Note: the PDK is modified. The flow below ran on IHP SG13G2 with a modified .lib file, in which the cells' delays, pin capacitances and power were randomly rescaled. The results are therefore not those of the original IHP SG13G2. The other PDK files (.lef, .gds, wire RC) are unchanged.

===== config.mk =====
export PLATFORM = ihp-sg13g2
export DESIGN_NAME = uart_rx_core
export DESIGN_NICKNAME = d
export VERILOG_FILES = /design/src/rtl/uart_pkg.sv /design/src/rtl/uart_baud_tick.sv /design/src/rtl/uart_rx_core.sv
export SDC_FILE = /design/constraint.sdc
export NUM_CORES = 1
export LEC_CHECK = 0
export BUFFER_PORTS_ARGS = -buffer_cell sg13g2_buf_2
export CORE_MARGIN = 20
export CORE_UTILIZATION = 35
export CTS_CLUSTER_DIAMETER = 30
export DETAILED_ROUTE_END_ITERATION = 7
export HOLD_SLACK_MARGIN = 0.02
export LIB_FILES = /design/modified/sg13g2_stdcell_typ_1p20V_25C.lib
export SYNTH_ARGS = -nofsm -noshare
export SYNTH_HDL_FRONTEND = slang
export SYNTH_SLANG_ARGS = --single-unit

===== constraint.sdc =====
create_clock -name clk -period 1.85 [get_ports clk]
set_input_delay 0.0925 -clock clk [delete_from_list [all_inputs] [get_ports clk]]
set_output_delay 0.0925 -clock clk [all_outputs]
set_load 0.01 [all_outputs]

===== src/rtl/uart_pkg.sv =====
`timescale 1ns/1ps
// Shared constants, state encodings and helpers for the 16x oversampling UART receiver.
package uart_pkg;

    // Oversampling geometry: 16 samples per bit, vote on samples 7/8/9.
    localparam int          OVS       = 16;
    localparam int          S_W       = $clog2(OVS);
    localparam logic [3:0]  VOTE_S0   = 4'd7;
    localparam logic [3:0]  VOTE_S1   = 4'd8;
    localparam logic [3:0]  VOTE_S2   = 4'd9;
    localparam logic [3:0]  LAST_S    = 4'd15;
    localparam int          DATA_BITS = 8;
    localparam logic [2:0]  LAST_IDX  = 3'd7;

    // Receiver FSM encoding.
    localparam logic [2:0]  ST_IDLE   = 3'd0;
    localparam logic [2:0]  ST_START  = 3'd1;
    localparam logic [2:0]  ST_DATA   = 3'd2;
    localparam logic [2:0]  ST_STOP   = 3'd3;
    localparam logic [2:0]  ST_BREAK  = 3'd4;

    typedef logic [2:0] uart_state_t;

    // 2-of-3 majority used to decide each bit value.
    function automatic logic maj3(input logic a, input logic b, input logic c);
        return (a & b) | (a & c) | (b & c);
    endfunction

endpackage


===== src/rtl/uart_baud_tick.sv =====
`timescale 1ns/1ps
// Oversample tick generator: counts 0..TICK_DIV-1 while enabled, held at 0 while cleared.
module uart_baud_tick #(
    parameter int TICK_DIV = 27
) (
    input  logic clk,
    input  logic rst_n,
    input  logic clr_i,
    output logic tick_o
);

    localparam int             CW   = (TICK_DIV > 1) ? $clog2(TICK_DIV) : 1;
    localparam logic [CW-1:0]  LAST = CW'(TICK_DIV - 1);

    logic [CW-1:0] cnt_q;
    logic [CW-1:0] cnt_d;

    // Next count: clear, wrap at the last phase, or advance.
    always_comb begin
        cnt_d = cnt_q;
        if (clr_i) begin
            cnt_d = '0;
        end else if (cnt_q == LAST) begin
            cnt_d = '0;
        end else begin
            cnt_d = cnt_q + CW'(1);
        end
    end

    assign tick_o = (!clr_i) && (cnt_q == LAST);

    // Divider counter register with synchronous active-low reset.
    always_ff @(posedge clk) begin
        if (!rst_n) begin
            cnt_q <= '0;
        end else begin
            cnt_q <= cnt_d;
        end
    end

endmodule


===== src/rtl/uart_rx_core.sv =====
`timescale 1ns/1ps
// 8N1 UART receiver: input synchroniser, 16x oversampling with 2-of-3 vote,
// framing FSM and a single-entry valid/ready holding register.
module uart_rx_core
    import uart_pkg::*;
#(
    parameter int TICK_DIV    = 27,
    parameter int SYNC_STAGES = 2
) (
    input  logic       clk,
    input  logic       rst_n,
    input  logic       rx_i,
    output logic [7:0] data_o,
    output logic       valid_o,
    input  logic       ready_i,
    output logic       frame_err_o,
    output logic       overrun_o,
    output logic       busy_o
);

    logic [SYNC_STAGES-1:0] sync_q, sync_d;
    uart_state_t            state_q, state_d;
    logic [S_W-1:0]         s_q, s_d;
    logic [2:0]             idx_q, idx_d;
    logic                   v7_q, v7_d, v8_q, v8_d;
    logic [DATA_BITS-1:0]   shift_q, shift_d;
    logic [DATA_BITS-1:0]   data_q, data_d;
    logic                   valid_q, valid_d;
    logic                   ferr_q, ferr_d;
    logic                   ovr_q, ovr_d;
    logic                   busy_q, busy_d;

    logic rx_s, tick_s, vote_s, vote_now_s, bit_done_s, deliver_s;

    assign rx_s   = sync_q[SYNC_STAGES-1];
    assign sync_d = {sync_q[SYNC_STAGES-2:0], rx_i};

    // The divider is parked at phase 0 while idle so ticks align to the start edge.
    uart_baud_tick #(.TICK_DIV(TICK_DIV)) u_baud (
        .clk    (clk),
        .rst_n  (rst_n),
        .clr_i  (state_q == ST_IDLE),
        .tick_o (tick_s)
    );

    assign vote_s     = maj3(v7_q, v8_q, rx_s);
    assign vote_now_s = tick_s && (s_q == VOTE_S2);
    assign bit_done_s = tick_s && (s_q == LAST_S);

    // Framing FSM, sample capture and holding-register update.
    always_comb begin
        state_d   = state_q;
        s_d       = s_q;
        idx_d     = idx_q;
        v7_d      = v7_q;
        v8_d      = v8_q;
        shift_d   = shift_q;
        data_d    = data_q;
        valid_d   = valid_q;
        ferr_d    = 1'b0;
        ovr_d     = 1'b0;
        deliver_s = 1'b0;

        if (tick_s) begin
            s_d = s_q + S_W'(1);
        end else begin
            s_d = s_q;
        end

        if (tick_s && (s_q == VOTE_S0)) begin
            v7_d = rx_s;
        end else begin
            v7_d = v7_q;
        end

        if (tick_s && (s_q == VOTE_S1)) begin
            v8_d = rx_s;
        end else begin
            v8_d = v8_q;
        end

        case (state_q)
            ST_IDLE: begin
                s_d   = '0;
                idx_d = 3'd0;
                if (!rx_s) begin
                    state_d = ST_START;
                end else begin
                    state_d = ST_IDLE;
                end
            end
            ST_START: begin
                if (vote_now_s && vote_s) begin
                    state_d = ST_IDLE;
                    s_d     = '0;
                end else if (bit_done_s) begin
                    state_d = ST_DATA;
                    idx_d   = 3'd0;
                end else begin
                    state_d = ST_START;
                end
            end
            ST_DATA: begin
                if (vote_now_s) begin
                    shift_d = {vote_s, shift_q[DATA_BITS-1:1]};
                end else begin
                    shift_d = shift_q;
                end
                if (bit_done_s) begin
                    if (idx_q == LAST_IDX) begin
                        state_d = ST_STOP;
                    end else begin
                        idx_d = idx_q + 3'd1;
                    end
                end else begin
                    state_d = ST_DATA;
                end
            end
            ST_STOP: begin
                if (vote_now_s) begin
                    s_d = '0;
                    if (vote_s) begin
                        deliver_s = 1'b1;
                        state_d   = ST_IDLE;
                    end else begin
                        ferr_d  = 1'b1;
                        state_d = ST_BREAK;
                    end
                end else begin
                    state_d = ST_STOP;
                end
            end
            ST_BREAK: begin
                if (rx_s) begin
                    state_d = ST_IDLE;
                    s_d     = '0;
                end else begin
                    state_d = ST_BREAK;
                end
            end
            default: begin
                state_d = ST_IDLE;
                s_d     = '0;
            end
        endcase

        // Single-entry holding register: accept, replace-on-accept, or drop with overrun.
        if (deliver_s) begin
            if (!valid_q || ready_i) begin
                data_d  = shift_q;
                valid_d = 1'b1;
            end else begin
                ovr_d = 1'b1;
            end
        end else if (valid_q && ready_i) begin
            valid_d = 1'b0;
        end else begin
            valid_d = valid_q;
        end

        busy_d = (state_d != ST_IDLE);
    end

    // State and output registers with synchronous active-low reset.
    always_ff @(posedge clk) begin
        if (!rst_n) begin
            sync_q  <= '1;
            state_q <= ST_IDLE;
            s_q     <= '0;
            idx_q   <= 3'd0;
            v7_q    <= 1'b1;
            v8_q    <= 1'b1;
            shift_q <= '0;
            data_q  <= '0;
            valid_q <= 1'b0;
            ferr_q  <= 1'b0;
            ovr_q   <= 1'b0;
            busy_q  <= 1'b0;
        end else begin
            sync_q  <= sync_d;
            state_q <= state_d;
            s_q     <= s_d;
            idx_q   <= idx_d;
            v7_q    <= v7_d;
            v8_q    <= v8_d;
            shift_q <= shift_d;
            data_q  <= data_d;
            valid_q <= valid_d;
            ferr_q  <= ferr_d;
            ovr_q   <= ovr_d;
            busy_q  <= busy_d;
        end
    end

    assign data_o      = data_q;
    assign valid_o     = valid_q;
    assign frame_err_o = ferr_q;
    assign overrun_o   = ovr_q;
    assign busy_o      = busy_q;

endmodule


===== ihp-sg13g2_excerpts/config.mk =====
# Some lines of ihp-sg13g2/config.mk
# The design's config.mk overrides what is set with ?=.
export DONT_USE_CELLS += \
sg13g2_lgcp_1 \
sg13g2_sighold \
sg13g2_slgcp_1 \
sg13g2_dfrbp_2
export IO_PLACER_V ?= Metal2
export IO_PLACER_H ?= Metal3
export MIN_ROUTING_LAYER    ?= Metal2
export MAX_ROUTING_LAYER    ?= Metal5

===== ihp-sg13g2_excerpts/tech.lef =====
# Some lines of ihp-sg13g2/lef/sg13g2_tech.lef
LAYER Metal1
  TYPE ROUTING ;
  DIRECTION HORIZONTAL ;
  PITCH 0.42 ;
  WIDTH 0.16 ;
END Metal1
LAYER Metal2
  TYPE ROUTING ;
  DIRECTION VERTICAL ;
  PITCH 0.48 ;
  WIDTH 0.20 ;
END Metal2
LAYER Metal3
  TYPE ROUTING ;
  DIRECTION HORIZONTAL ;
  PITCH 0.42 ;
  WIDTH 0.20 ;
END Metal3
LAYER Metal4
  TYPE ROUTING ;
  DIRECTION VERTICAL ;
  PITCH 0.48 ;
  WIDTH 0.20 ;
END Metal4
LAYER Metal5
  TYPE ROUTING ;
  DIRECTION HORIZONTAL ;
  PITCH 0.42 ;
  WIDTH 0.20 ;
END Metal5
# Some lines of ihp-sg13g2/lef/sg13g2_stdcell.lef
SITE CoreSite
  CLASS CORE ;
  SIZE 0.48 BY 3.78 ;
END CoreSite

===== ihp-sg13g2_excerpts/setRC.tcl =====
# Some lines of ihp-sg13g2/setRC.tcl
# Resistance in kohm and capacitance in pF, per um of wire. Final timing uses extracted values instead.
set_layer_rc -layer Metal2 -resistance 2.53519E-03 -capacitance 1.69121E-04
set_layer_rc -layer Metal3 -resistance 1.54329E-03 -capacitance 1.82832E-04
set_layer_rc -layer Metal4 -resistance 6.31424E-04 -capacitance 1.66454E-04
set_layer_rc -layer Metal5 -resistance 6.84051E-04 -capacitance 8.57431E-05
set_wire_rc -signal -resistance 2.07259E-03 -capacitance 1.73072E-04
set_wire_rc -clock -resistance 2.48603E-03 -capacitance 1.44812E-04

===== ihp-sg13g2_excerpts/modified/cells.lib =====
/* modified .lib: these are not the original PDK's values */
/* An excerpt, not the whole library; the values are the modified ones that the flow read. Cells:
   for some kinds of gate, the type with the most instances after synthesis (run 1). Some cells of
   the worst setup path after synthesis (run 1) are included. Delay tables are given for some arcs
   of that path, cut to the rows and columns near its slews and loads. Where several tables fit an
   arc's edges, the slowest sets its delay; tables that set no delay on this path are left out. The
   other tables are samples, cut to their first index points. Everything else is left out. */
/* /design/modified/sg13g2_stdcell_typ_1p20V_25C.lib (modified) */
library (sg13g2_stdcell_typ_1p20V_25C) {
  delay_model : table_lookup;
  capacitive_load_unit (1,pf);
  leakage_power_unit : "1pW";
  time_unit : "1ns";
  voltage_unit : "1V";
  nom_voltage : 1.2;
  power_lut_template (POWER_7x7ds1) {
    variable_1 : input_transition_time;
    variable_2 : total_output_net_capacitance;
  }
  lu_table_template (TIMING_DELAY_7x7ds1) {
    variable_1 : input_net_transition;
    variable_2 : total_output_net_capacitance;
  }
  power_lut_template (passive_POWER_7x1ds1) {
    variable_1 : input_transition_time;
  }
  cell (sg13g2_a21oi_1) {
    area : 9.072;
    cell_leakage_power : 146.531;
    pin (Y) {
      direction : "output";
      function : "!((A1*A2)+B1)";
      timing () {
        related_pin : "A1";
        timing_sense : negative_unate;
        timing_type : combinational;
        cell_rise (TIMING_DELAY_7x7ds1) {
          index_1 ("0.0186, 0.0966, 0.174");
          index_2 ("0.001, 0.0234, 0.039");
          values ( \
            "0.0619215, 0.235888, 0.354732", \
            "0.0958951, 0.278734, 0.398137", \
            "0.114492, 0.314757, 0.435679" \
          );
        }
      }
    }
    pin (A1) {
      direction : "input";
      capacitance : 0.00241114;
    }
    pin (A2) {
      direction : "input";
      capacitance : 0.00243959;
    }
    pin (B1) {
      direction : "input";
      capacitance : 0.00230263;
    }
  }
  cell (sg13g2_and2_1) {
    area : 9.072;
    cell_leakage_power : 238.065;
    pin (X) {
      direction : "output";
      function : "(A*B)";
      timing () {
        related_pin : "B";
        timing_sense : positive_unate;
        timing_type : combinational;
        cell_rise (TIMING_DELAY_7x7ds1) {
          index_1 ("0.0186, 0.0966, 0.174");
          index_2 ("0.001, 0.0234");
          values ( \
            "0.0800768, 0.157869", \
            "0.115014, 0.193698", \
            "0.138832, 0.21887" \
          );
        }
      }
    }
    pin (A) {
      direction : "input";
      capacitance : 0.00233916;
    }
    pin (B) {
      direction : "input";
      capacitance : 0.00233323;
    }
  }
  cell (sg13g2_buf_4) {
    area : 14.5152;
    cell_leakage_power : 512.778;
    pin (X) {
      direction : "output";
      function : "A";
      timing () {
        related_pin : "A";
        timing_sense : positive_unate;
        timing_type : combinational;
        cell_fall (TIMING_DELAY_7x7ds1) {
          index_1 ("0.0186, 0.0966");
          index_2 ("0.001, 0.0936, 0.156");
          values ( \
            "0.0974136, 0.197568, 0.252812", \
            "0.155758, 0.257486, 0.312975" \
          );
        }
      }
    }
    pin (A) {
      direction : "input";
      capacitance : 0.00370215;
    }
  }
  cell (sg13g2_dfrbpq_1) {
    area : 48.9888;
    cell_leakage_power : 638.145;
    pin (Q) {
      direction : "output";
      function : "IQ";
      timing () {
        related_pin : "CLK";
        timing_sense : non_unate;
        timing_type : rising_edge;
        cell_rise (TIMING_DELAY_7x7ds1) {
          index_1 ("0.0186, 0.0966");
          index_2 ("0.001, 0.0234");
          values ( \
            "0.223526, 0.316825", \
            "0.277253, 0.371374" \
          );
        }
      }
    }
    pin (CLK) {
      direction : "input";
      capacitance : 0.00199417;
      internal_power () {
        rise_power (passive_POWER_7x1ds1) {
          index_1 ("0.0186, 0.0966, 0.174");
          values ( \
            "0.00905838, 0.00874161, 0.00876326" \
          );
        }
      }
    }
    pin (D) {
      direction : "input";
      capacitance : 0.00102213;
    }
    pin (RESET_B) {
      direction : "input";
      capacitance : 0.0036624;
    }
    ff (IQ,IQN) {
      clear : "RESET_B'";
      clocked_on : "CLK";
      next_state : "D";
    }
  }
  cell (sg13g2_inv_1) {
    area : 5.4432;
    cell_leakage_power : 116.556;
    pin (Y) {
      direction : "output";
      function : "!(A)";
      timing () {
        related_pin : "A";
        timing_sense : negative_unate;
        timing_type : combinational;
        cell_rise (TIMING_DELAY_7x7ds1) {
          index_1 ("0.0186, 0.0966, 0.174");
          index_2 ("0.001, 0.0234, 0.039");
          values ( \
            "0.0168631, 0.0696155, 0.105072", \
            "0.0326634, 0.104451, 0.14132", \
            "0.0405566, 0.132045, 0.173214" \
          );
        }
      }
    }
    pin (A) {
      direction : "input";
      capacitance : 0.00283878;
    }
  }
  cell (sg13g2_mux2_1) {
    area : 18.144;
    cell_leakage_power : 270.973;
    pin (X) {
      direction : "output";
      function : "(!S*A0)+(S*A1)";
      timing () {
        related_pin : "S";
        timing_sense : negative_unate;
        timing_type : combinational;
        when : "(A0 * !A1)";
        cell_rise (TIMING_DELAY_7x7ds1) {
          index_1 ("0.0186, 0.0966");
          index_2 ("0.001, 0.0234");
          values ( \
            "0.124807, 0.199588", \
            "0.160772, 0.235666" \
          );
        }
      }
      internal_power () {
        related_pin : "S";
        rise_power (POWER_7x7ds1) {
          index_1 ("0.0186, 0.0966, 0.174");
          index_2 ("0.001, 0.0234, 0.039");
          values ( \
            "0.00816909, 0.00851163, 0.00853638", \
            "0.00808689, 0.00841206, 0.00846462", \
            "0.00805881, 0.00832026, 0.0083757" \
          );
        }
      }
    }
    pin (A0) {
      direction : "input";
      capacitance : 0.00205761;
    }
    pin (A1) {
      direction : "input";
      capacitance : 0.00213461;
    }
    pin (S) {
      direction : "input";
      capacitance : 0.00373723;
    }
  }
  cell (sg13g2_nand2_1) {
    area : 7.2576;
    cell_leakage_power : 138.93;
    pin (Y) {
      direction : "output";
      function : "!(A*B)";
      timing () {
        related_pin : "B";
        timing_sense : negative_unate;
        timing_type : combinational;
        cell_fall (TIMING_DELAY_7x7ds1) {
          index_1 ("0.0186, 0.0966");
          index_2 ("0.001, 0.0234");
          values ( \
            "0.0294512, 0.107667", \
            "0.0501433, 0.13865" \
          );
        }
      }
      internal_power () {
        related_pin : "B";
        rise_power (POWER_7x7ds1) {
          index_1 ("0.0186, 0.0966, 0.174");
          index_2 ("0.001, 0.0234");
          values ( \
            "0.00145779, 0.00156805", \
            "0.00134379, 0.00146632", \
            "0.00143073, 0.00142023" \
          );
        }
      }
    }
    pin (A) {
      direction : "input";
      capacitance : 0.00207787;
    }
    pin (B) {
      direction : "input";
      capacitance : 0.00214425;
    }
  }
  cell (sg13g2_nor2_1) {
    area : 7.2576;
    cell_leakage_power : 158.384;
    pin (Y) {
      direction : "output";
      function : "!(A+B)";
    }
    pin (A) {
      direction : "input";
      capacitance : 0.00234132;
    }
    pin (B) {
      direction : "input";
      capacitance : 0.00224768;
    }
  }
  cell (sg13g2_nor2b_2) {
    area : 12.7008;
    pin (Y) {
      direction : "output";
      function : "!(A+!B_N)";
      timing () {
        related_pin : "B_N";
        timing_sense : positive_unate;
        timing_type : combinational;
        cell_rise (TIMING_DELAY_7x7ds1) {
          index_1 ("0.0966, 0.174");
          index_2 ("0.001, 0.0468");
          values ( \
            "0.110755, 0.239521", \
            "0.134739, 0.264258" \
          );
        }
      }
    }
    pin (A) {
      direction : "input";
      capacitance : 0.00436717;
    }
    pin (B_N) {
      direction : "input";
      capacitance : 0.00206396;
    }
  }
  cell (sg13g2_o21ai_1) {
    area : 9.072;
    cell_leakage_power : 179.829;
    pin (Y) {
      direction : "output";
      function : "!((A1+A2)*B1)";
      timing () {
        related_pin : "A1";
        timing_sense : negative_unate;
        timing_type : combinational;
        cell_rise (TIMING_DELAY_7x7ds1) {
          index_1 ("0.0186, 0.0966");
          index_2 ("0.001, 0.0234, 0.039");
          values ( \
            "0.05481, 0.183374, 0.271407", \
            "0.0781856, 0.209946, 0.298211" \
          );
        }
      }
    }
    pin (A1) {
      direction : "input";
      capacitance : 0.00279839;
    }
    pin (A2) {
      direction : "input";
      capacitance : 0.0027727;
    }
    pin (B1) {
      direction : "input";
      capacitance : 0.00266399;
    }
  }
  cell (sg13g2_or4_1) {
    area : 14.5152;
    cell_leakage_power : 181.199;
    pin (X) {
      direction : "output";
      function : "(A+B+C+D)";
      timing () {
        related_pin : "B";
        timing_sense : positive_unate;
        timing_type : combinational;
        cell_fall (TIMING_DELAY_7x7ds1) {
          index_1 ("0.0186, 0.0966");
          index_2 ("0.001, 0.0234");
          values ( \
            "0.168632, 0.24948", \
            "0.193301, 0.274295" \
          );
        }
      }
    }
    pin (A) {
      direction : "input";
      capacitance : 0.002769;
    }
    pin (B) {
      direction : "input";
      capacitance : 0.00267195;
    }
    pin (C) {
      direction : "input";
      capacitance : 0.0026369;
    }
    pin (D) {
      direction : "input";
      capacitance : 0.00254905;
    }
  }
  cell (sg13g2_tiehi) {
    area : 7.2576;
    cell_leakage_power : 116.713;
    pin (L_HI) {
      direction : "output";
      function : "1";
    }
  }
  cell (sg13g2_xor2_1) {
    area : 14.5152;
    cell_leakage_power : 351.152;
    pin (X) {
      direction : "output";
      function : "(A^B)";
      timing () {
        related_pin : "A";
        timing_sense : non_unate;
        timing_type : combinational;
        cell_rise (TIMING_DELAY_7x7ds1) {
          index_1 ("0.0186, 0.0966");
          index_2 ("0.001, 0.0234");
          values ( \
            "0.0657733, 0.213547", \
            "0.0978204, 0.250619" \
          );
        }
      }
    }
    pin (A) {
      direction : "input";
      capacitance : 0.00517074;
    }
    pin (B) {
      direction : "input";
      capacitance : 0.00462205;
    }
  }
}

Results with the modified .lib:
After elaboration in Yosys (flattened, before gate mapping)
Cells that the tools add are included.
Widths: inputs -> output; s select.
Word-level totals
  register bits: 39
  bits in latches: 0
  RAM bits: 0
  memory bits (read-only): 0
  input port bits: 4
  output and inout bits: 12
  logic and storage cells: 85
  memories kept: 0
Cells by class
  add/subtract/negate cells: 3
  multipliers: 0
  divide/modulo/power cells: 0
  $lt $le $gt $ge: 0
  equal/unequal tests: 15
  shift-type cells: 0
  muxes and demuxes: 27
  bitwise gates (word level): 6
  reductions and logical operators: 21
Operators by type and width (number)
  $mux 3: 9
  $mux 4: 4
  $pmux 4 s4: 1
  $pmux 3 s5: 1
  $eq 4x4->1 const B: 3
  $mux 1: 9
  $pmux 3 s3: 1
  $ne 2x2->1 const B: 4
  $reduce_and 2->1: 4
  $logic_and 1x1->1: 7
  $eq 3x2->1 const B: 2
  $eq 3x3->1 const B: 2
  $reduce_bool 3->1: 2
  $add 5x1->5 const B: 1
  $eq 5x5->1 const B: 1
  $reduce_and 5->1: 1
  $add 4x1->4 const B: 1
  $eq 4x3->1 const B: 1
  $mux 2: 2
  $add 3x1->3 const B: 1
  $and 1x1->1: 3
  $eq 3x1->1 const B: 1
  $logic_not 3->1: 1
  $reduce_and 3->1: 1
  other kinds (7): 9

Longest topological paths before layout
Gate-level depths: netlist (run 1).
  word-level depth: 8
  mapped depth: 8
  gate-level depth less buffers: 6

Hierarchy
From an unflattened synthesis (run 1), not the netlist that was laid out.
Second synthesis, totals
  cells, all modules: 221
  area, all modules: 3619.7 µm²
By module, submodules not included
  uart_rx_core: times used 1, cells an instance 189, area an instance 3088.0 µm², seq. area each 1665.6 µm²
  uart_baud_tick: times used 1, cells an instance 32, area an instance 531.6 µm², seq. area each 244.9 µm²

Least setup slack after synthesis (run 1)
Ideal clock, no wire load.
  kind: register to register
  from: register state_q[1]
  to: register data_q[3], in the netlist data_o[3]
  setup time: 0.169 ns
  arrival: 1.055 ns
  required time: 1.681 ns
  slack: 0.626 ns
  stages on the path, launching flop included: 7
  path buffers: 1
  period minus slack after synthesis: 1.224 ns
  cells stage by stage: dfrbpq_1 nor2b_2 nand2_1 or4_1 buf_4 mux2_1 and2_1
On the way
  cells in the longest elaborated chain, start to end: 7
  elaborated cells on any way between the ends: 8
  those cells by class: 1 x eq/ne; 2 x mux; 5 x reduce/logical
RTL lines
  start, declared: line uart_rx_core.sv:22  | uart_state_t state_q, state_d;
  start signal, assigned: line uart_rx_core.sv:181  | state_q <= state_d;
  $logic_not 3->1: line uart_rx_core.sv:42  | .clr_i (state_q == ST_IDLE),
  $logic_not 1->1: line uart_baud_tick.sv:30  | assign tick_o = (!clr_i) && (cnt_q == LAST);
  $logic_and 1x1->1: line uart_baud_tick.sv:30
  $logic_and 1x1->1: line uart_rx_core.sv:47  | assign vote_now_s = tick_s && (s_q == VOTE_S2);
  $mux 1: line uart_rx_core.sv:120  | if (vote_now_s) begin
  $mux 1 (*): line uart_rx_core.sv:82  | case (state_q)
  $reduce_and 2->1 (no source line) (*)
  end signal, assigned: line uart_rx_core.sv:187  | data_q <= data_d;
  end, declared: line uart_rx_core.sv:27  | logic [DATA_BITS-1:0] data_q, data_d;
Mark *: on every way between the ends. The rest lies on a longest branch, timed or not.
A chain may end at the register's enable or synchronous reset.

Final worst setup path (run 1)
  from: register state_q[2]
  to: register s_q[3]
On the way
  cells in the longest elaborated chain, start to end: 7
  elaborated cells on any way between the ends: 14
  those cells by class: 4 x eq/ne; 5 x mux; 5 x reduce/logical
RTL lines
  $logic_not 3->1: line uart_rx_core.sv:42
  $logic_not 1->1: line uart_baud_tick.sv:30
  $logic_and 1x1->1: line uart_baud_tick.sv:30
  $logic_and 1x1->1: line uart_rx_core.sv:47
  $logic_and 1x1->1: line uart_rx_core.sv:93  | if (vote_now_s && vote_s) begin
  $mux 4: line uart_rx_core.sv:93
  $pmux 4 s4 (*): line uart_rx_core.sv:82
  end signal, assigned: line uart_rx_core.sv:169  | s_q <= '0;
  end signal, assigned: line uart_rx_core.sv:182  | s_q <= s_d;
  end, declared: line uart_rx_core.sv:23  | logic [S_W-1:0] s_q, s_d;
Marked as above.

Cells and area after synthesis (run 1), for the excerpt's cell types
Cells by type
  dfrbpq_1: number 39, area of all instances 1910.6 µm²
  nand2_1: number 19, area of all instances 137.9 µm²
  nor2_1: number 17, area of all instances 123.4 µm²
  a21oi_1: number 13, area of all instances 117.9 µm²
  and2_1: number 12, area of all instances 108.9 µm²
  mux2_1: number 8, area of all instances 145.2 µm²
  xor2_1: number 6, area of all instances 87.1 µm²
  o21ai_1: number 6, area of all instances 54.4 µm²
  inv_1: number 6, area of all instances 32.7 µm²
  buf_4: number 5, area of all instances 72.6 µm²
  nor2b_2: number 2, area of all instances 25.4 µm²
  or4_1: number 1, area of all instances 14.5 µm²
  tiehi: number 1, area of all instances 7.3 µm²
  types not in the excerpt (18): number 63, area of all instances 682.2 µm²
  total: number 198, area of all instances 3519.9 µm²

Slew, load and delay along the worst setup path after synthesis (run 1)
Ideal clock, no wire load.
Start of the path
  kind: register to register
  clock arrival at the launching flip-flop: 0.0000 ns
Arcs
  dfrbpq_1: pins CLK to Q, edge in and out rise to rise, input slew 0.0000 ns, output load 0.0160 pF, arc delay 0.2729 ns, arrival at the output 0.2729 ns
  nor2b_2: pins B_N to Y, edge in and out rise to rise, input slew 0.1067 ns, output load 0.0090 pF, arc delay 0.1363 ns, arrival at the output 0.4092 ns
  nand2_1: pins B to Y, edge in and out rise to fall, input slew 0.0654 ns, output load 0.0097 pF, arc delay 0.0746 ns, arrival at the output 0.4838 ns
  or4_1: pins B to X, edge in and out fall to fall, input slew 0.0588 ns, output load 0.0036 pF, arc delay 0.1905 ns, arrival at the output 0.6744 ns
  buf_4: pins A to X, edge in and out fall to fall, input slew 0.0408 ns, output load 0.0296 pF, arc delay 0.1451 ns, arrival at the output 0.8195 ns
  mux2_1: pins S to X, edge in and out fall to rise, input slew 0.0590 ns, output load 0.0024 pF, arc delay 0.1481 ns, arrival at the output 0.9676 ns
  and2_1: pins B to X, edge in and out rise to rise, input slew 0.0349 ns, output load 0.0010 pF, arc delay 0.0874 ns, arrival at the output 1.0550 ns
At the end point
  arrival: 1.0550 ns
  required time: 1.6810 ns
  slack: 0.6260 ns

Results with the modified .lib:
==> results.md, run 1 <==
* Average via count per standard cell at roughly 5.5
* Clock Power Share at 25.3%
* Final worst path period need at 1480 ps
* Vias post-DR at 1461
* Switching share of total power at 13.6%
* Core region area at approximately 9400 sq um
* Pin slew with the least headroom to its limit at 254 ps
* Quantity of hold-fixing buffers added after cts at 3
* Total DRC errors in the routed layout at 0
* Portion of netlist area occupied by mux cells at 4.12%
* All-layer global routing usage at 3.78%
* Power density cells at between 300 and 400 nW/um^2
* Number of antenna violations at the first check in global routing at 0
* Relative max-transition margin at roughly 90%
* Mapped cell area at 3520 sq um
* Mean post-synth cell area at 17.8 sq um
* Synth Register Bits at 39
* Fraction of power consumed by combinational cells at 2.4%
* Vias in the first global route at approximately 1500
* Leakage power total at just under 700 nW
* Final slew viol count at 0
* Setup-violating endpoint count in the final report at 0
* Detailed Routing Iterations Pass 1 at 4
* Maxcap violations at 0
* Max-fanout violation count at 0
* Worst slack, placed at 407 ps
* Placement row count at 25
* Worst-case hold path end point: sync_q[1]
* Later-pin clock latency in the skew report at 370 ps
* TritonCTS clock tree: built
* Number of DRC markers after the initial detailed-route iteration at 25
* Count of inserted antenna diode cells at 0
* Crit share post-route at 79.9%
* Maximum achievable frequency at 0.677 GHz
* Effective utilization at floorplan at 37.3%
* Data required time at the worst endpoint at 2050 ps
* Unique cell type count in the Yosys netlist at 31
* I/O pin total at 16
* Inserted tap cell count at 0
* Die span in x at 140 um
* Sequential cell fraction of total power at 72.3%
* Number of clock sinks at 39
* Area of the die at 19700 sq um
* Synth Flop Type: sg13g2_dfrbpq_1
* Clock skew at 5.74 ps
* Average wire per cell in the routed design at approximately 19 um
* Remaining global-route overflow at 0
* Simple-gate area share of the yosys netlist at 27.0%
* Count of buffers added by post-CTS timing repair for setup at 0
* Area after DPL at roughly 3900 sq um
* Cell Chain, Critical Path: nor3_1, nor3_2, buf_1, nand4_1, xor2_1, nor2_1
* Fraction of the yosys area taken by sequential cells at around 54%
* FF-to-FF End: s_q[3]
* Peak VDD IR at 2.33 mV
* Max Root-Sink Buffers at 2
* Switching power total at 174 uW
* Number of stages on the worst hold path at 1
* Largest delay share family, worst path: simple AND/OR/NAND/NOR gates
* Xor/xnor cell area share of the yosys netlist at about 2.9%
* Outcome: finished, final reports clean
* Internal power at between 1 and 1.5 mW
* Largest net degree at the start of global routing at 9
* Layout-stage area growth over the synthesis result at 15.5%
* Number of buffers inserted during clock tree synthesis at 9
* CP Buf/Inv Count at 1
* Flop2flop setup slack at between 300 and 400 ps
* Port-buffer cells at 15
* Setup repair after global routing missed its margin: false
* Instance count of the mapped netlist at 198
* Highest net fanout along the worst path at 7
* Reg-to-reg critical path startpoint: state_q[2]
* Worst Min Path Start: sync_q[0]
* Kind of path behind the tightest hold check: register to register
* Share of post-route cells with drive strength above 1 at a little under an eighth
* Classification of the worst setup path: register to register
* Final Hold Vio Count at 0
* Vertical die dimension at 140 um
* RePlAce Congestion at 0.476
* Commonest cells after routing, fill and taps aside: sg13g2_dfrbpq_1, sg13g2_tiehi, sg13g2_nand2_1
* Routed Antenna Nets at 0
* Number of fillers in the final layout at 579
* Post-detailed-placement half-perimeter wirelength at 3840 um
* Largest family of logic cells by synthesized area: simple AND/OR/NAND/NOR gates
* Fin nets at 269
* Type of element launching the critical path: register
* Crit path largest cell delay at 360 ps
* Total negative slack at 0 ps
* Synth warn at 1
* Worst Setup Slack, final at 373 ps
* Total power of the final layout at between 1 and 1.5 mW
* Clock root buffer: sg13g2_buf_4
* Critical Path End Type: register
* Aggregate routed wire length at 4960 um
* Path depth of the worst reg2reg path at 6
* PostCTS Resize Cnt at 0
* Number of H-tree levels at 3
* Global-route wire length before repair at 8390 um
* Area of all placed cells without fillers at 4070 sq um
* Compound-gate portion of the synthesized area at 7.22%
* CTS clock-pin slew for the worst setup and hold paths at about 60 ps
* Worst path arrival time at 1680 ps
* Library cell contributing the largest single delay on the critical path: sg13g2_dfrbpq_1
-- final cells by class --
class	count	area, sq um	share of cell area (%)
clock buffers	10	138	3.39
repair buffers	27	250	6.16
multi-input cells	143	1450	35.7
inverters	6	32.7	0.803
tie cells	39	283	6.96
flip-flops and latches	39	1910	47.0
-- state kept, by name, indices dropped and copies added, names as in the netlist --
register and count:
data_o 8, shift_q 8, u_baud.cnt_q 5, s_q 4, idx_q 3, state_q 3, sync_q 2, busy_o 1
frame_err_o 1, overrun_o 1, v7_q 1, v8_q 1, valid_o 1
-- stage by stage --
stage          util [%]  std cells  hold WS, ps
2_1_floorplan         -        236          193
3_3_place_gp       41.1        251          291
3_5_place_dp       41.1        251          293
4_1_cts            43.1        264          354
5_1_grt            43.1        264          384
6_report           43.1        264          351
-- power groups by stage --
stage	combinational (mW)	sequential, mW	clock [mW]
after floorplan	0.0195	0.942	0
after global placement	0.0265	0.943	0
after detailed placement	0.0263	0.943	0
after CTS	0.0300	0.926	0.339
after global routing	0.0362	0.925	0.369
final	0.0310	0.927	0.324
-- kinds of logic (layout without fill, tap and decap cells) --
| family | count (synthesis) | after routing |
|---|---|---|
| and+or+nand+nor | 103 | 103 |
| other | 1 | 39 |
| AOI/OAI and AO/OA | 25 | 25 |
| buffers and inverters | 15 | 43 |
| xor gates and xnor gates | 7 | 7 |
| muxes | 8 | 8 |
| DFF | 39 | 39 |
-- metal layers --
layer   GRT usage (%)  wire length [um]  vias to the layer above
Metal1              -                 -                      803
Metal2           8.96              2590                      643
Metal3           6.46              2320                       15
Metal4              0                52                        0
Metal5              0                 0                        -
-- synthesized netlist by cell type, types with 2 or more instances --
cell             number  area, sq um
sg13g2_nand3_1       18          163
sg13g2_o21ai_1        6         54.4
sg13g2_inv_1          6         32.7
sg13g2_nor3_2         2         32.7
sg13g2_mux2_1         8          145
sg13g2_a21o_1         3         38.1
sg13g2_nand3b_1       3         38.1
sg13g2_nor3_1         6         54.4
sg13g2_nor2b_2        2         25.4
sg13g2_and4_1         2         29.0
sg13g2_buf_4          5         72.6
sg13g2_a21oi_1       13          118
sg13g2_and3_1         3         38.1
sg13g2_xor2_1         6         87.1
sg13g2_dfrbpq_1      39         1910
sg13g2_nor2b_1        4         36.3
sg13g2_nand2b_1       8         72.6
sg13g2_nor2_1        17          123
sg13g2_buf_1          3         21.8
sg13g2_and2_1        12          109
sg13g2_nand4_1        3         32.7
sg13g2_a221oi_1       2         29.0
sg13g2_nand2_1       19          138
-- how the worst max path moves through the flow --
stage / startpoint / end / slack [ps] / cells past startpoint
final: state_q[2] / s_q[3] / 370 / 6
after global routing: state_q[2] / s_q[3] / 180 / 6
after CTS: state_q[2] / s_q[3] / 380 / 6
after detailed placement: state_q[2] / s_q[3] / 410 / 6
after global placement: state_q[2] / s_q[3] / 400 / 6
after floorplan: state_q[1] / data_o[3] / 630 / 6
Power figures use the tool's default switching activity.
==> run 2, diff against run 1 <==
==> constraint.sdc (replaced) <==
create_clock -name clk -period 1.45 [get_ports clk]
set_input_delay 0.0725 -clock clk [delete_from_list [all_inputs] [get_ports clk]]
set_output_delay 0.0725 -clock clk [all_outputs]
set_load 0.01 [all_outputs]
Results with the modified .lib:
==> results.md, run 2 (synthesized netlist as in run 1, its figures left out) <==
* Share of post-route cells with drive strength above 1 at 15.9%
* CP Buf/Inv Count at 0
* Total negative slack at 0 ps
* Hold WS at 351 ps
* Max-fanout violation count at 0
* Inserted tap cell count at 0
* Worst path arrival time at 1590 ps
* Detailed Routing Iterations Pass 1 at 4
* Max Root-Sink Buffers at 2
* Number of DRC markers after the initial detailed-route iteration at 57
* Peak VDD IR at 2.92 mV
* Number of clock sinks at 39
* Remaining global-route overflow at 0
* Core region area at 9430 sq um
* Global-route wire length before repair at 8750 um
* Data required time at the worst endpoint at around 1700 ps
* Placement row count at 25
* Later-pin clock latency in the skew report at ~380 ps
* Pin slew with the least headroom to its limit at around 290 ps
* Relative max-transition margin at 88.5%
* Setup-violating endpoint count in the final report at 0
* Fin nets at 275
* Final slew viol count at 0
* Critical Path End Type: register
* Largest net degree at the start of global routing at 9
* Total DRC errors in the routed layout at 0
* Clock skew at around 16 ps
* FF-to-FF End: data_o[4]
* Cell Chain, Critical Path: nand3b_1, nor3_2, nand2_1, or4_2, mux2_1, and2_1
* Crit share post-route at 95.5%
* Vias in the first global route at around 1600
* Maxcap violations at 0
* Kind of path behind the tightest hold check: register to register
* CTS clock-pin slew for the worst setup and hold paths at approximately 60 ps
* All-layer global routing usage at 3.99%
* Outcome: finished, final reports clean
* Largest delay share family, worst path: simple AND/OR/NAND/NOR gates
* Leakage power total at roughly 670 nW
* Area of the die at 19700 sq um
* I/O pin total at 16
* Maximum achievable frequency at 0.722 GHz
* Crit path largest cell delay at 300 ps
* Number of antenna violations at the first check in global routing at 0
* Aggregate routed wire length at 5410 um
* Port-buffer cells at 15
* Routed Antenna Nets at 0
* TritonCTS clock tree: built
* Number of H-tree levels at 3
* Last element of the critical path: data_o[4]
* Commonest cells after routing, fill and taps aside: sg13g2_tiehi, sg13g2_dfrbpq_1, sg13g2_nand2_1
* Average wire per cell in the routed design at between 20 and 25 um
* Path depth of the worst reg2reg path at 6
* Average via count per standard cell at 5.36
* Effective utilization at floorplan at a little under two fifths
* Post-detailed-placement half-perimeter wirelength at between 4000 and 5000 um
* Power density cells at between 300 and 400 nW/um^2
* Clock root buffer: sg13g2_buf_4
* Vertical die dimension at 140 um
* Most frequent standard cell in the layout excluding fill and tap cells: sg13g2_tiehi
* Flop2flop setup slack at approximately 65 ps
* Source of the critical timing path: u_baud.cnt_q[2]
* Highest net fanout along the worst path at 8
* Number of buffers inserted during clock tree synthesis at 9
* Reg-to-reg critical path startpoint: u_baud.cnt_q[2]
* Final Hold Vio Count at 0
* RePlAce Congestion at 0.477
* Setup repair after global routing missed its margin: true
* Layout-stage area growth over the synthesis result at 17.7%
* Final worst path period need at roughly 1400 ps
* Type of element launching the critical path: register
* Count of inserted antenna diode cells at 0
* Vias post-DR at 1448
* Library cell contributing the largest single delay on the critical path: sg13g2_or4_2
* Total power of the final layout at 1.65 mW
* Stages on worst setup path at 6
* Die span in x at 140 um
* Classification of the worst setup path: register to register
==> run 2: changes by cell type in the layout (fill, tap and decap cells not counted), sizes merged <==
cell | before | now
buf | 34 | 40
==> run 2: where the power goes <==
part,switching (mW),internal (mW),total (mW)
logic,0.0270,0.0144,0.0415
clock network,0.210,0.219,0.430
registers,0.00252,1.18,1.18
==> run 2: area by class of cell <==
class	instances	area, sq um
clock buffers	10	138
fillers	575	5290
inverters	6	32.7
multi-input cells	143	1460
flip-flops and latches	39	1930
tie cells	39	283
repair buffers	33	303
==> run 2: per-layer routing <==
metal / GRT usage [%] / up-vias / routed length, um
Metal5: 0 / - / 0
Metal4: 0 / 0 / 49
Metal3: 6.70 / 21 / 2460
Metal2: 9.58 / 616 / 2900
Metal1: - / 811 / -
==> run 2: per-stage QoR <==
stage | util (%) | cells | instance area [sq um] | setup WS, ps
finish | 43.9 | 270 | 4140 | 65.2
detailed placement | 41.4 | 255 | 3910 | 57.9
CTS | 43.4 | 268 | 4100 | 16.1
global placement | 41.4 | 255 | 3910 | 95.3
floorplan | - | 236 | 3800 | 226
global route | 43.9 | 270 | 4140 | -22.4
==> run 2: how the worst min path moves through the flow <==
stage / cells after the start / startpoint / endpoint
2_1_floorplan: 1 / rx_i / sync_q[0]
3_3_place_gp: 2 / rx_i / sync_q[0]
3_5_place_dp: 2 / rx_i / sync_q[0]
4_1_cts: 1 / sync_q[0] / sync_q[1]
5_1_grt: 1 / sync_q[0] / sync_q[1]
6_report: 1 / sync_q[0] / sync_q[1]
==> run 2: repair_timing <==
action	CTS	global route
hold buffers	3	0
setup buffers	0	2
setup endpoints to repair	0	19
hold endpoints to repair	10	0
resized for setup	0	12
==> run 3, diff against run 2 <==
--- a/config.mk
+++ b/config.mk
@@ -12,6 +12,7 @@
 export DETAILED_ROUTE_END_ITERATION = 7
 export HOLD_SLACK_MARGIN = 0.02
 export LIB_FILES = /design/modified/sg13g2_stdcell_typ_1p20V_25C.lib
+export RECOVER_POWER = 100
 export SYNTH_ARGS = -nofsm -noshare
 export SYNTH_HDL_FRONTEND = slang
 export SYNTH_SLANG_ARGS = --single-unit
Results with the modified .lib:
==> results.md, run 3 (synthesized netlist as in run 1, its figures left out) <==
* All-layer global routing usage at 3.99%
* Effective utilization at floorplan at between 30% and 40%
* CP Buf/Inv Count at 0
* Kind of path behind the tightest hold check: register to register
* Type of element launching the critical path: register
* Final slew viol count at 0
* Final worst path period need at 1400 ps
* Area of the die at 19700 sq um
* Inserted tap cell count at 0
* Total DRC errors in the routed layout at 0
* Cell Chain, Critical Path: nor3_2, nor3_2, nand2_1, or4_2, mux2_1, and2_1
* Cells after DPL at 255
* Post-detailed-placement half-perimeter wirelength at between 4000 and 5000 um
* Largest delay share family, worst path: simple AND/OR/NAND/NOR gates
* Pin slew with the least headroom to its limit at 289 ps
* Total negative slack at 0 ps
* Die span in x at ~140 um
* I/O pin total at 16
* Routed Antenna Nets at 0
* Max Root-Sink Buffers at 2
* Setup-violating endpoint count in the final report at 0
* Area occupied by multi-input gates at 1460 sq um
* Data required time at the worst endpoint at 1660 ps
* Vias in the first global route at 1551
* Fin nets at 275
* Maxcap violations at 0
* Share of post-route cells with drive strength above 1 at 11.5%
* Leakage power total at about 670 nW
* Remaining global-route overflow at 0
* Crit path largest cell delay at 360 ps
* Critical Path End Type: register
* Dominant cell type by count on the critical path: sg13g2_nor3_2
* Total area of sequential cells at 1920 sq um
* Crit share post-route at 96.5%
* Clock skew at 15.8 ps
* Vertical die dimension at 140 um
* Setup repair after global routing missed its margin: true
* Highest net fanout along the worst path at 8
* Number of antenna violations at the first check in global routing at 0
* Relative max-transition margin at slightly below 90%
* Vias post-DR at 1448
* Placement row count at 25
* Count of inserted antenna diode cells at 0
* TritonCTS clock tree: built
* CTS clock-pin slew for the worst setup and hold paths at 60 ps
* Power density cells at about 400 nW/um^2
* Classification of the worst setup path: register to register
* Post-layout utilization of the core at 43.7%
* Outcome: finished, final reports clean
* Core region area at 9430 sq um
* Later-pin clock latency in the skew report at 380 ps
* Worst path arrival time at 1610 ps
* Most frequent standard cell in the layout excluding fill and tap cells: sg13g2_tiehi
* Final Hold Vio Count at 0
* Commonest cells after routing, fill and taps aside: sg13g2_tiehi, sg13g2_dfrbpq_1, sg13g2_buf_1
* Max-fanout violation count at 0
* Peak VDD IR at 2.92 mV
* Number of H-tree levels at 3
* Global-route wire length before repair at 8750 um
* Maximum achievable frequency at 0.715 GHz
* Number of fillers in the final layout at between 500 and 600
* Number of DRC markers after the initial detailed-route iteration at 60
* Library cell contributing the largest single delay on the critical path: sg13g2_dfrbpq_1
* Number of buffers inserted during clock tree synthesis at 9
* Count of non-filler cells in the finished layout at 270
* Largest net degree at the start of global routing at 9
* Average via count per standard cell at roughly 5.4
* Detailed Routing Iterations Pass 1 at 4
* Number of clock sinks at 39
* Layout-stage area growth over the synthesis result at 17.1%
* Average wire per cell in the routed design at roughly 20 um
* Aggregate routed wire length at 5400 um
* Port-buffer cells at 15
* Clock root buffer: sg13g2_buf_4
* RePlAce Congestion at 0.477
[run 3: cell count changes in the layout (fill, tap and decap cells not counted)]
cell / change
sg13g2_buf_1: +11
sg13g2_buf_2: -11
sg13g2_dfrbpq_1: +1
sg13g2_dfrbpq_2: -1
[run 3: final timing paths]
path	slack, ps	cells past startpoint	startpoint	to
max	50	6	state_q[0]	data_o[4]
min reg2reg	350	1	sync_q[0]	sync_q[1]
min	350	1	sync_q[0]	sync_q[1]
max reg2reg	50	6	state_q[0]	data_o[4]
[run 3: metrics by stage]
stage	hold WS (ps)	area (sq um)	total power, mW	setup WS, ps
finish	350	4120	1.65	51.2
global placement	268	3910	1.24	95.3
global route	379	4120	1.71	-22.4
detailed placement	268	3910	1.24	57.9
floorplan	173	3800	1.23	226
CTS	355	4100	1.67	16.1
[run 3: layer usage]
layer   GRT usage (%)  routed length (um)  part of all wire [%]  vias to the layer above
Metal5              0                   0                     0                        -
Metal4              0                  63                   1.2                        0
Metal3           6.70                2480                    46                       18
Metal2           9.58                2860                    53                      619
Metal1              -                   -                     -                      811
[run 3: what timing repair did]
action	4_1_cts	5_1_grt
gates resized for setup	0	12
endpoints found under the hold margin	10	0
setup endpoints to repair	0	19
hold buffers	3	0
setup buffers	0	2
[run 3: worst register-to-register path, delay by kind of cell (launching register included)]
family	cells	stage delay, ps
flops	1	360
mux	1	170
simple gates	5	680
[run 3: area by class of cell]
class / instances / area share, %
Sequential cell: 39 / 46.7
Multi-Input combinational cell: 143 / 35.4
Clock buffer: 10 / 3.35
Timing Repair Buffer: 33 / 6.87
Inverter: 6 / 0.793
Tie cell: 39 / 6.87
[run 3: where the power goes]
group / switching [mW] / internal (mW)
clock: 0.210 / 0.219
combinational: 0.0269 / 0.0142
sequential: 0.00249 / 1.18
